File: src/rtl/mips_pkg.sv
// Shared definitions for the 16-bit MIPS pipeline: datapath widths, the NOP
// encoding and the {PC, instruction} packet passed from fetch to decode.
package mips_pkg;

  localparam int ADDR_W = 16;
  localparam int INST_W = 16;

  localparam logic [INST_W-1:0] NOP_INST = 16'h0000;

  typedef struct packed {
    logic [ADDR_W-1:0] addr;
    logic [INST_W-1:0] inst;
  } fetch_pkt_t;

endpackage

File: src/rtl/inst_queue.sv
// Fetch-to-decode instruction queue: circular buffer of {PC, instruction} with a single-cycle flush.
// Optional INST_QUEUE_BYPASS_EN adds a zero-latency path from push_* to pop_* when the queue is empty.
module inst_queue #(
  parameter int DEPTH  = 4,
  parameter int ADDR_W = 16,
  parameter int INST_W = 16
) (
  input  logic                       clk,
  input  logic                       rst,
  input  logic                       push_valid,
  input  logic [ADDR_W-1:0]          push_addr,
  input  logic [INST_W-1:0]          push_inst,
  output logic                       push_ready,
  input  logic                       flush,
  output logic                       pop_valid,
  output logic [ADDR_W-1:0]          pop_addr,
  output logic [INST_W-1:0]          pop_inst,
  input  logic                       pop_ready,
  output logic [$clog2(DEPTH+1)-1:0] count
);

  import mips_pkg::*;

  localparam int PTR_W = $clog2(DEPTH);
  localparam int CNT_W = $clog2(DEPTH+1);

  logic [PTR_W-1:0] wr_ptr_q, wr_ptr_d;
  logic [PTR_W-1:0] rd_ptr_q, rd_ptr_d;
  logic [CNT_W-1:0] count_q,  count_d;

  fetch_pkt_t mem_q [DEPTH];
  fetch_pkt_t wr_pkt;
  fetch_pkt_t head_pkt;

  logic bypass;
  logic push_acc;
  logic pop_acc;
  logic direct;
  logic do_wr;
  logic do_rd;

  always_comb begin
    bypass = 1'b0;
`ifdef INST_QUEUE_BYPASS_EN
    bypass = (count_q == '0) && !flush && push_valid;
`endif

    wr_pkt.addr = push_addr;
    wr_pkt.inst = push_inst;

    push_ready = (count_q != CNT_W'(DEPTH));
    pop_valid  = (count_q != '0) || bypass;

    head_pkt = bypass ? wr_pkt : mem_q[rd_ptr_q];
    pop_addr = pop_valid ? head_pkt.addr : '0;
    pop_inst = pop_valid ? head_pkt.inst : NOP_INST;

    push_acc = push_valid && push_ready;
    pop_acc  = pop_valid && pop_ready;

    // A bypassed entry that decode takes immediately never touches storage.
    direct = bypass && pop_ready;
    do_wr  = push_acc && !direct && !flush;
    do_rd  = pop_acc  && !direct && !flush;
  end

  always_comb begin
    wr_ptr_d = wr_ptr_q;
    rd_ptr_d = rd_ptr_q;
    count_d  = count_q;

    if (flush) begin
      wr_ptr_d = '0;
      rd_ptr_d = '0;
      count_d  = '0;
    end else begin
      if (do_wr) wr_ptr_d = PTR_W'(wr_ptr_q + 1'b1);
      if (do_rd) rd_ptr_d = PTR_W'(rd_ptr_q + 1'b1);
      case ({do_wr, do_rd})
        2'b10:   count_d = CNT_W'(count_q + 1'b1);
        2'b01:   count_d = CNT_W'(count_q - 1'b1);
        default: count_d = count_q;
      endcase
    end
  end

  always_ff @(posedge clk) begin
    if (rst) begin
      wr_ptr_q <= '0;
      rd_ptr_q <= '0;
      count_q  <= '0;
    end else begin
      wr_ptr_q <= wr_ptr_d;
      rd_ptr_q <= rd_ptr_d;
      count_q  <= count_d;
    end
  end

  // Storage is never cleared; occupancy alone decides what is valid.
  always_ff @(posedge clk) begin
    if (do_wr && !rst) mem_q[wr_ptr_q] <= wr_pkt;
  end

  assign count = count_q;

endmodule

File: config.mk
export PLATFORM = asap7
export DESIGN_NAME = inst_queue
export DESIGN_NICKNAME = d
export VERILOG_FILES = /design/src/rtl/mips_pkg.sv /design/src/rtl/inst_queue.sv
export SDC_FILE = /design/constraint.sdc
export NUM_CORES = 1
export LEC_CHECK = 0
export CORE_MARGIN = 1.5
export CORE_UTILIZATION = 35
export CORNER = WC
export CTS_CLUSTER_DIAMETER = 30
export CTS_CLUSTER_SIZE = 16
export DETAILED_ROUTE_END_ITERATION = 6
export DONT_BUFFER_PORTS = 1
export SLEW_MARGIN = 20
export SYNTH_ARGS = -nofsm -noshare
export SYNTH_HDL_FRONTEND = slang
export SYNTH_SLANG_ARGS = --single-unit
export TNS_END_PERCENT = 50
File: constraint.sdc
# times in ps, capacitances in fF
create_clock -name clk -period 570 [get_ports clk]
set_input_delay 57 -clock clk [delete_from_list [all_inputs] [get_ports clk]]
set_output_delay 57 -clock clk [all_outputs]
set_load 5 [all_outputs]
File: asap7_excerpts/config.mk
# Excerpt of asap7/config.mk
# A value set with ?= is a default, which the design's own settings replace.
export DONT_USE_CELLS          = *x1p*_ASAP7* *xp*_ASAP7*
export DONT_USE_CELLS          += SDF* ICG*
export IO_PLACER_H             ?= M4
export IO_PLACER_V             ?= M5
export PLACE_DENSITY ?= 0.60
export MIN_ROUTING_LAYER       ?= M2
export MIN_CLK_ROUTING_LAYER   ?= M4
export MAX_ROUTING_LAYER       ?= M7
File: asap7_excerpts/tech.lef
# Excerpt of asap7/lef/asap7_tech_1x_201209.lef
LAYER M2
  TYPE ROUTING ;
  DIRECTION HORIZONTAL ;
  WIDTH 0.018 ;
  PITCH 0.045 0.036 ;
END M2
LAYER M3
  TYPE ROUTING ;
  DIRECTION VERTICAL ;
  PITCH 0.036 ;
  WIDTH 0.018 ;
END M3
LAYER M4
  TYPE ROUTING ;
  DIRECTION HORIZONTAL ;
  PITCH 0.048 ;
  WIDTH 0.024 ;
END M4
LAYER M5
  TYPE ROUTING ;
  DIRECTION VERTICAL ;
  PITCH 0.048 ;
  WIDTH 0.024 ;
END M5
LAYER M6
  TYPE ROUTING ;
  DIRECTION HORIZONTAL ;
  PITCH 0.064 ;
  WIDTH 0.032 ;
END M6
LAYER M7
  TYPE ROUTING ;
  DIRECTION VERTICAL ;
  PITCH 0.064 ;
  WIDTH 0.032 ;
  TYPE ROUTING ;
  DIRECTION VERTICAL ;
END M7
# Excerpt of asap7/lef/asap7sc7p5t_28_R_1x_220121a.lef
SITE asap7sc7p5t
  CLASS CORE ;
  SIZE 0.054 BY 0.270 ;
END asap7sc7p5t
File: asap7_excerpts/setRC.tcl
# Excerpt of asap7/setRC.tcl
# Resistance in kohm and capacitance in fF, per um of wire. Final timing uses extracted values instead.
set_layer_rc -layer M2 -resistance 4.62311E-02 -capacitance 1.84542E-01
set_layer_rc -layer M3 -resistance 3.63251E-02 -capacitance 1.53955E-01
set_layer_rc -layer M4 -resistance 2.03083E-02 -capacitance 1.89434E-01
set_layer_rc -layer M5 -resistance 1.93005E-02 -capacitance 1.71593E-01
set_layer_rc -layer M6 -resistance 1.18619E-02 -capacitance 1.76146E-01
set_layer_rc -layer M7 -resistance 1.25311E-02 -capacitance 1.47030E-01
set_wire_rc -signal -resistance 3.23151E-02 -capacitance 1.73323E-01
set_wire_rc -clock -resistance 5.13971E-02 -capacitance 1.44549E-01
File: asap7_excerpts/cells.lib
/* An excerpt, not the whole library; the values are those that the flow read. Cells: for some kinds
   of gate, the type with the most instances after synthesis. It also covers part of the worst setup
   path after layout. Delay tables are given for some arcs of that path. The other tables are
   samples, cut to their first index points. All files have the units and conditions of the first.
   Other cells, attributes and tables are omitted. */
/* asap7/lib/NLDM/asap7sc7p5t_INVBUF_RVT_SS_nldm_220122.lib.gz */
library (asap7sc7p5t_INVBUF_RVT_SS_nldm_211120) {
  delay_model : table_lookup;
  capacitive_load_unit (1,ff);
  leakage_power_unit : "1pW";
  time_unit : "1ps";
  voltage_unit : "1V";
  input_threshold_pct_fall : 50;
  input_threshold_pct_rise : 50;
  nom_temperature : 100;
  nom_voltage : 0.63;
  output_threshold_pct_fall : 50;
  output_threshold_pct_rise : 50;
  slew_lower_threshold_pct_fall : 10;
  slew_lower_threshold_pct_rise : 10;
  slew_upper_threshold_pct_fall : 90;
  slew_upper_threshold_pct_rise : 90;
  operating_conditions (PVT_0P63V_100C) {
    process : 1;
    temperature : 100;
    voltage : 0.63;
  }
  lu_table_template (delay_template_7x7_x1) {
    variable_1 : input_net_transition;
    variable_2 : total_output_net_capacitance;
  }
  cell (BUFx6f_ASAP7_75t_R) {
    area : 0.1458;
    pin (Y) {
      direction : output;
      function : "A";
      max_capacitance : 184.32;
      timing () {
        related_pin : "A";
        timing_sense : positive_unate;
        timing_type : combinational;
        cell_fall (delay_template_7x7_x1) {
          index_1 ("5, 10, 20, 40, 80, 160, 320");
          index_2 ("2.88, 5.76, 11.52, 23.04, 46.08, 92.16, 184.32");
          values ( \
            "23.4347, 26.8166, 32.4494, 42.4492, 61.4884, 99.0754, 174.014", \
            "25.3251, 28.6431, 34.2268, 44.2316, 63.2571, 100.827, 175.808", \
            "28.8082, 32.1925, 37.8381, 47.8333, 66.8814, 104.484, 179.415", \
            "35.6888, 39.0962, 44.7122, 54.6717, 73.7153, 111.175, 186.126", \
            "45.8207, 49.4843, 55.4354, 65.6246, 84.6795, 122.125, 197.015", \
            "59.1864, 63.2342, 69.599, 80.1976, 99.4632, 136.81, 211.456", \
            "76.2117, 80.7925, 87.8708, 99.0524, 118.571, 156.154, 230.7" \
          );
        }
      }
    }
    pin (A) {
      direction : input;
      capacitance : 1.11924;
    }
  }
  cell (INVx1_ASAP7_75t_R) {
    area : 0.04374;
    leakage_power () {
      value : 707.158;
    }
    pin (Y) {
      direction : output;
      function : "!A";
      max_capacitance : 46.08;
    }
    pin (A) {
      direction : input;
      capacitance : 0.578766;
    }
  }
}
/* asap7/lib/NLDM/asap7sc7p5t_OA_RVT_SS_nldm_211120.lib.gz */
library (asap7sc7p5t_OA_RVT_SS_nldm_211120) {
  lu_table_template (delay_template_7x7_x1) {
    variable_1 : input_net_transition;
    variable_2 : total_output_net_capacitance;
  }
  power_lut_template (power_template_7x7_x1) {
    variable_1 : input_transition_time;
    variable_2 : total_output_net_capacitance;
  }
  cell (OA21x2_ASAP7_75t_R) {
    area : 0.10206;
    leakage_power () {
      value : 2495.68;
    }
    pin (Y) {
      direction : output;
      function : "(A1 * B) + (A2 * B)";
      max_capacitance : 92.16;
      timing () {
        related_pin : "A2";
        timing_sense : positive_unate;
        timing_type : combinational;
        cell_fall (delay_template_7x7_x1) {
          index_1 ("5, 10, 20, 40, 80, 160, 320");
          index_2 ("1.44, 2.88, 5.76, 11.52, 23.04, 46.08, 92.16");
          values ( \
            "36.3542, 41.6425, 50.3107, 65.4492, 93.8916, 149.887, 261.491", \
            "37.5115, 42.8057, 51.4947, 66.6282, 95.089, 151.069, 262.691", \
            "40.2472, 45.5464, 54.2292, 69.3836, 97.8438, 153.856, 265.462", \
            "46.4492, 51.7218, 60.1648, 75.3019, 103.77, 159.76, 271.35", \
            "56.8295, 62.3002, 71.2346, 86.4536, 114.849, 170.728, 282.341", \
            "70.5312, 76.339, 85.5369, 101.148, 129.934, 185.633, 297.183", \
            "88.6394, 95.0506, 104.884, 120.912, 149.792, 206.081, 318.103" \
          );
        }
      }
      internal_power () {
        related_pin : "B";
        when : "(!A1 * A2)";
        rise_power (power_template_7x7_x1) {
          index_1 ("5, 10");
          index_2 ("1.44, 2.88");
          values ( \
            "0.137654, 0.143701", \
            "0.135728, 0.141562" \
          );
        }
      }
    }
    pin (A1) {
      direction : input;
      capacitance : 0.513005;
    }
    pin (A2) {
      direction : input;
      capacitance : 0.542924;
    }
    pin (B) {
      direction : input;
      capacitance : 0.531608;
    }
  }
}
/* asap7/lib/NLDM/asap7sc7p5t_SEQ_RVT_SS_nldm_220123.lib */
library (asap7sc7p5t_SEQ_RVT_SS_nldm_220123) {
  lu_table_template (delay_template_7x7) {
    variable_1 : input_net_transition;
    variable_2 : total_output_net_capacitance;
  }
  power_lut_template (passive_power_template_7x1) {
    variable_1 : input_transition_time;
  }
  cell (DFFHQNx1_ASAP7_75t_R) {
    area : 0.2916;
    leakage_power () {
      value : 3148.24;
    }
    pin (QN) {
      direction : output;
      function : "IQN";
      max_capacitance : 46.08;
    }
    pin (CLK) {
      direction : input;
      capacitance : 0.446638;
      internal_power () {
        when : "(!D * !QN)";
        fall_power (passive_power_template_7x1) {
          index_1 ("5, 10, 20");
          values ( \
            "0.451302, 0.449199, 0.445102" \
          );
        }
      }
    }
    pin (D) {
      direction : input;
      capacitance : 0.524726;
    }
    ff (IQN,IQNN) {
      clocked_on : "CLK";
      next_state : "!D";
    }
  }
  cell (DFFHQNx3_ASAP7_75t_R) {
    area : 0.32076;
    pin (QN) {
      direction : output;
      function : "IQN";
      max_capacitance : 92.16;
      timing () {
        related_pin : "CLK";
        timing_sense : non_unate;
        timing_type : rising_edge;
        cell_fall (delay_template_7x7) {
          index_1 ("5, 10, 20, 40, 80, 160, 320");
          index_2 ("1.44, 2.88, 5.76, 11.52, 23.04, 46.08, 92.16");
          values ( \
            "101.417, 109.181, 121.636, 140.162, 167.208, 211.193, 289.426", \
            "103.338, 111.086, 123.555, 142.097, 169.209, 213.121, 291.38", \
            "106.925, 114.678, 127.128, 145.661, 172.727, 216.691, 294.949", \
            "113.859, 121.628, 134.066, 152.595, 179.669, 223.633, 301.893", \
            "124.55, 132.312, 144.758, 163.283, 190.325, 234.322, 312.585", \
            "139.535, 147.334, 159.775, 178.304, 205.346, 249.353, 327.616", \
            "160.321, 168.084, 180.547, 199.075, 226.13, 270.046, 348.382" \
          );
        }
      }
    }
    pin (CLK) {
      direction : input;
      capacitance : 0.447474;
    }
    pin (D) {
      direction : input;
      capacitance : 0.52504;
    }
    ff (IQN,IQNN) {
      clocked_on : "CLK";
      next_state : "!D";
    }
  }
}
Yosys cells after proc, flatten, opt, wreduce, memory -nomap -nowiden --
Memories as Yosys holds them, arrays and structs flattened. A register that Yosys moved wholly into a read port is not among the register bits. Cells that the tools add are included. W data, S select, Z words.
Operators by class: equality and inequality tests 3, multipliers 0, add/sub/neg operators 4, order comparisons 0, bitwise operators 0, reductions and logical operators 10, div/mod/pow operators 0, multiplexer cells 7, shifts and indexed selects 0
Operator list (count):
- $mux W16 | 2
- $pmux W3 S2 | 1
- $logic_and A1 B1 Y1 | 5
- $add A2 B1 Y2 const B | 2
- $mux W2 | 2
- $add A3 B1 Y3 const B | 1
- $ne A3 B3 Y1 const B | 1
- $reduce_bool A3 Y1 | 1
- $sub A3 B1 Y3 const B | 1
- $eq A2 B1 Y1 const B | 1
- $eq A2 B2 Y1 const B | 1
- $logic_not A1 Y1 | 2
- $mux W1 | 2
- $reduce_bool A2 Y1 | 1
- $reduce_or A2 Y1 | 1
Storage, ports and cells: memory bits (read-only) 0, latch bits 0, bits in registers 7, word-level logic and storage cells 28, bits in writable memories 128, memories kept 1
Memory list:
- mem_q | depth 4, bits a word 32, read ports 1, clocked after Yosys merged registers in 1, wr ports 1, RTL line inst_queue.sv:31 | fetch_pkt_t mem_q [DEPTH];

Depth between registers and ports, before layout --
depth after elaboration 6, depth in mapped cells 7, depth with buffers taken out 4

Worst setup path before layout --
Ideal clock, no wire load.
path kind reg2reg, start register count_q[1] (netlist: count[1]), end memory mem_q[2][10] (netlist bit), path slack 200.3 ps, period minus slack after synthesis 369.7 ps, buffers on the path 3, arrival 341.4 ps, cell stages (with the launch flop) 8, cells stage by stage DFFHQNx1 > BUFx4f > AND2x4 > AO211x2 > BUFx6f > NOR2x1 > BUFx2 > OA21x2
Between the ends: word-level cells in the longest chain between the ends 6
Ends and longest elaborated chain:
- from (decl) | RTL line inst_queue.sv:29 | logic [CNT_W-1:0] count_q, count_d;
- from (signal assigned) | RTL line inst_queue.sv:95 | count_q <= count_d;
- $ne A3 B3 Y1 | RTL line inst_queue.sv:51 | push_ready = (count_q != CNT_W'(DEPTH));
- $logic_and A1 B1 Y1 | RTL line inst_queue.sv:58 | push_acc = push_valid && push_ready;
- $logic_and A1 B1 Y1 | RTL line inst_queue.sv:63 | do_wr = push_acc && !direct && !flush;
- $logic_and A1 B1 Y1 | RTL line inst_queue.sv:101 | if (do_wr && !rst) mem_q[wr_ptr_q] <= wr_pkt;
- $mux W1 | RTL line inst_queue.sv:101
- $mux W1 (implied by the code) | RTL line inst_queue.sv:101
- to (decl) | RTL line inst_queue.sv:31
No other way between the ends.

Use of the excerpt's cells after synthesis --
Cells by type:
- INVx1 | count 138, area of all instances 6.036 um^2
- DFFHQNx1 | count 137, area of all instances 39.949 um^2
- OA21x2 | count 103, area of all instances 10.512 um^2
- BUFx6f | count 4, area of all instances 0.583 um^2
- types not in the excerpt (23) | count 433, area of all instances 41.568 um^2
- all cells | count 815, area of all instances 98.648 um^2

Slew, load and delay along the final worst setup path --
Loads are pin plus wire capacitance. Wire resistance can move a delay away from a plain table lookup.
Start of the path: path kind reg2out, launch clock arrival 122.3 ps
Arc by arc:
- DFFHQNx3 | timing arc CLK to QN, edges rise to fall, wire delay to the input 0.0 ps, input transition 22.8 ps, load 8.96 fF, arc delay 138.0 ps, arrival at the output 260.3 ps
- BUFx6f | timing arc A to Y, edges fall to fall, wire delay to the input 0.8 ps, input transition 78.5 ps, load 46.87 fF, arc delay 69.8 ps, arrival at the output 330.9 ps
- OA211x2 | timing arc A2 to Y, edges fall to fall, wire delay to the input 27.0 ps, input transition 127.3 ps, load 0.72 fF, arc delay 78.1 ps, arrival at the output 436.0 ps
- OA21x2 | timing arc A2 to Y, edges fall to fall, wire delay to the input 0.1 ps, input transition 23.4 ps, load 5.45 fF, arc delay 53.8 ps, arrival at the output 489.9 ps
At the end point: arrival 490.8 ps, required time 513.0 ps, path slack 22.2 ps

==> out/results.txt <==
die area: 391.6 um2
filler cell count: 1344
setup slack, reg-to-reg: 113 ps
floorplan row count: 61
total of endpoints with negative setup slack in the final report: 0
Chip Width: 19.79 um
worst path required time: 513 ps
f_max: 1.826 GHz
measured slew at the worst slew-check pin: 198.7 ps
via count of the first global-routing pass: 6345
count of unique library cells instantiated by Yosys: 27
overall via count from detail_route: 7386
r2r worst-path depth: 5
average size of a mapped cell: 0.1210 um2
final non-filler cell total: 996
part of the power in combinational logic: 0.145
Crit path max-delay family: flip-flops
kind of critical path: reg2out
wire length of the first global-routing pass: 3510 um
average wire per standard cell: 2.339 um
area taken by flip-flops and latches: 40.01 um2
area of the core: 275.7 um2
clk buf depth: 2
root cell of the clock tree: BUFx4
effective utilization at floorplan: 0.3578
fraction of post-synthesis cell area in the top cell type by area: 0.4050
sequential share of the synthesized area: 0.4050
Reg clk slew, reported paths: 23 ps
maximum vdd ir drop: 1.708 mV
clock network power share: 0.408
top flip-flop cell by instance count after synthesis: DFFHQNx1
Most Crowded Layer GR: M2
post-layout net count: 898
total wire length: 2330 um
clock period minus worst slack: 547.8 ps
CP max FO: 56
ordered list of cells on the worst path: BUFx6f, OA211x2, OA21x2
post-detailed-route via-to-cell ratio: 7.416
total buffers and inverters traversed by the critical path: 1
type of origin of the critical path: flip-flop
type of the most critical hold path: in2reg
1st-pass router iterations: 4
Worst setup endpoint: pop_addr[6]
pin count of the biggest net entering global routing: 65
clock insertion delay at the later pin of the skew report: 123 ps
instance count of the mapped netlist: 815
yosys synthesis warning count: 1
setup tns final: 0 ps
final hold viol count: 0
Post-Syn Nets: 852
die outline height: 19.79 um
IO Count: 74
master of the slowest instance on the critical path: DFFHQNx3
total area of multi-input combinational cells: 46.29 um2
cell area after technology mapping: 98.65 um2
largest cells by area after synthesis: DFFHQNx1 40%, OA21x2 11%, OA211x2 7.9%, INVx1 6.1%, NAND2x1 6.1%
cell with the most instances after synthesis: INVx1
number of gates on the worst path with buffers counted: 3
unrepaired setup endpoints after global routing: no
power density normalized to cell area: 5785 nW/um2
H-tree Lvls: 4
overall overflow remaining after global route: 0
layout-stage area growth over the synthesis result: 11.79%
GRT Resource Usage Total: 0.07097
terminus of the critical flop-to-flop path: mem_q[0][7]
cts bufs inserted: 17
origin of the critical flop-to-flop path: count[1]
GR Util M4: 0.02255
Maximum Capacitance Violations: 0
share of cells above drive strength 1: 0.3696
post-synthesis cell type with the largest combined area: DFFHQNx1
Pins Over Slew Limit: 0
placed insts: 881
DRC viols: 0
power consumption: 0.6379 mW
run status: complete, no violations
M2 demand-to-capacity share in global routing: 0.1740
iteration-0 DRC count of the detailed router: 194
share of synthesized registers carrying an async set or reset: 0
number of register bits inferred by synthesis: 137
sequential power share: 0.447
Detail Placement HPWL: 1383 um
Sw Ratio: 0.2286
CTS tree: built
data arrival time of the worst path: 491 ps
CTS sink count: 137
largest incremental delay on the critical path: 138 ps
most used standard cells in the synthesized netlist: 138 x INVx1, 137 x DFFHQNx1, 103 x OA21x2
final setup slack of the worst path: 22.25 ps
net switching power of the design: 0.1459 mW
routability cong.: 0.5297
worst slew slack as a fraction of its limit: 0.3791
antenna diode count: 0
Leakage: 1421 nW
post-route clock skew: 8.370 ps
internal power component: 0.4907 mW
post-placement setup slack: 120.0 ps
M3 Resource Use GR: 0.1325
I/O Buffers: 0
antenna-violating nets left: 0
ratio of final minimum period to clock period: 0.9610
endpoint type of the worst setup path: output port
## cell usage in the layout (no fill, tap or decap), drive strengths merged
master / instances
AND2: 4
AND3: 39
AND4: 1
AND5: 32
AO21: 65
AO211: 2
AOI21: 1
AOI221: 1
BUF: 134
DFFHQN: 137
INV: 144
NAND2: 69
NAND3: 1
NOR2: 4
NOR3: 1
OA21: 103
OA211: 67
OR2: 1
OR3: 33
OR4: 1
OR5: 32
XNOR2: 2
## worst register-to-register path: cells and delay by family, from the launching register on
kind | cells | stage delay [ps]
buf+inv | 1 | 100
simple gates | 2 | 138
compound gates | 2 | 81
flops | 1 | 115
## kinds of logic (layout without fill, tap and decap cells)
kind of cell | Yosys count | count (layout) | synth area share
xor+xnor | 2 | 2 | 0.003252
simple gates | 218 | 218 | 0.2146
buf+inv | 219 | 278 | 0.1258
flops | 137 | 137 | 0.4050
compound gates | 239 | 239 | 0.2514
## through the flow
step / instance area, um2 / hold WS, ps / utilization
floorplan: 98.65 / 85.14 / -
CTS: 109.8 / 0.08300 / 0.3981
global placement: 97.98 / 85.71 / 0.3554
detailed placement: 97.98 / 86.01 / 0.3554
global route: 110.3 / 0.7394 / 0.4000
finish: 110.3 / 5.456 / 0.4000
## sequential cells by signal, summed over array words and instances (netlist names), named ones only
name      cells
rd_ptr_q      2
count         3
wr_ptr_q      2
mem_q       128
## power by group through the flow
stage	Sequential [mW]	Combinational [mW]	Clock (mW)
2_1_floorplan	0.290	0.0803	0
3_3_place_gp	0.292	0.0833	0
3_5_place_dp	0.292	0.0836	0
4_1_cts	0.285	0.0922	0.262
5_1_grt	0.287	0.0977	0.269
6_report	0.285	0.0927	0.260
## how the worst min path moves through the flow
stage                   from            to  cells past startpoint
6_report       push_inst[11]  mem_q[0][11]                      3
5_1_grt         push_addr[2]  mem_q[0][18]                      3
4_1_cts         push_addr[8]  mem_q[0][24]                      3
3_5_place_dp    push_inst[8]   mem_q[3][8]                      2
3_3_place_gp    push_addr[7]  mem_q[3][23]                      2
2_1_floorplan   push_inst[0]   mem_q[3][0]                      2
## layer usage
layer,up-vias,wire length [um]
M2,4028,998
M6,0,0
M3,393,1066
M5,0,60
M7,-,0
M4,56,204
M1,2909,-
## final cells by class
class,instances,area share
clock buffer,27,0.05249
sequential,137,0.3628
timing repair buffer,107,0.07364
clock inverter,5,0.003570
inverter,139,0.05553
multi-input combinational,459,0.4198
tap,122,0.03226
## repair_timing
item	CTS	global route
endpoints found under the hold margin	137	6
endpoints found under the setup margin	0	7
resized for setup	0	3
hold buffers	77	6
setup buffers	0	0
Note: power is estimated with default switching activity, not from simulation.
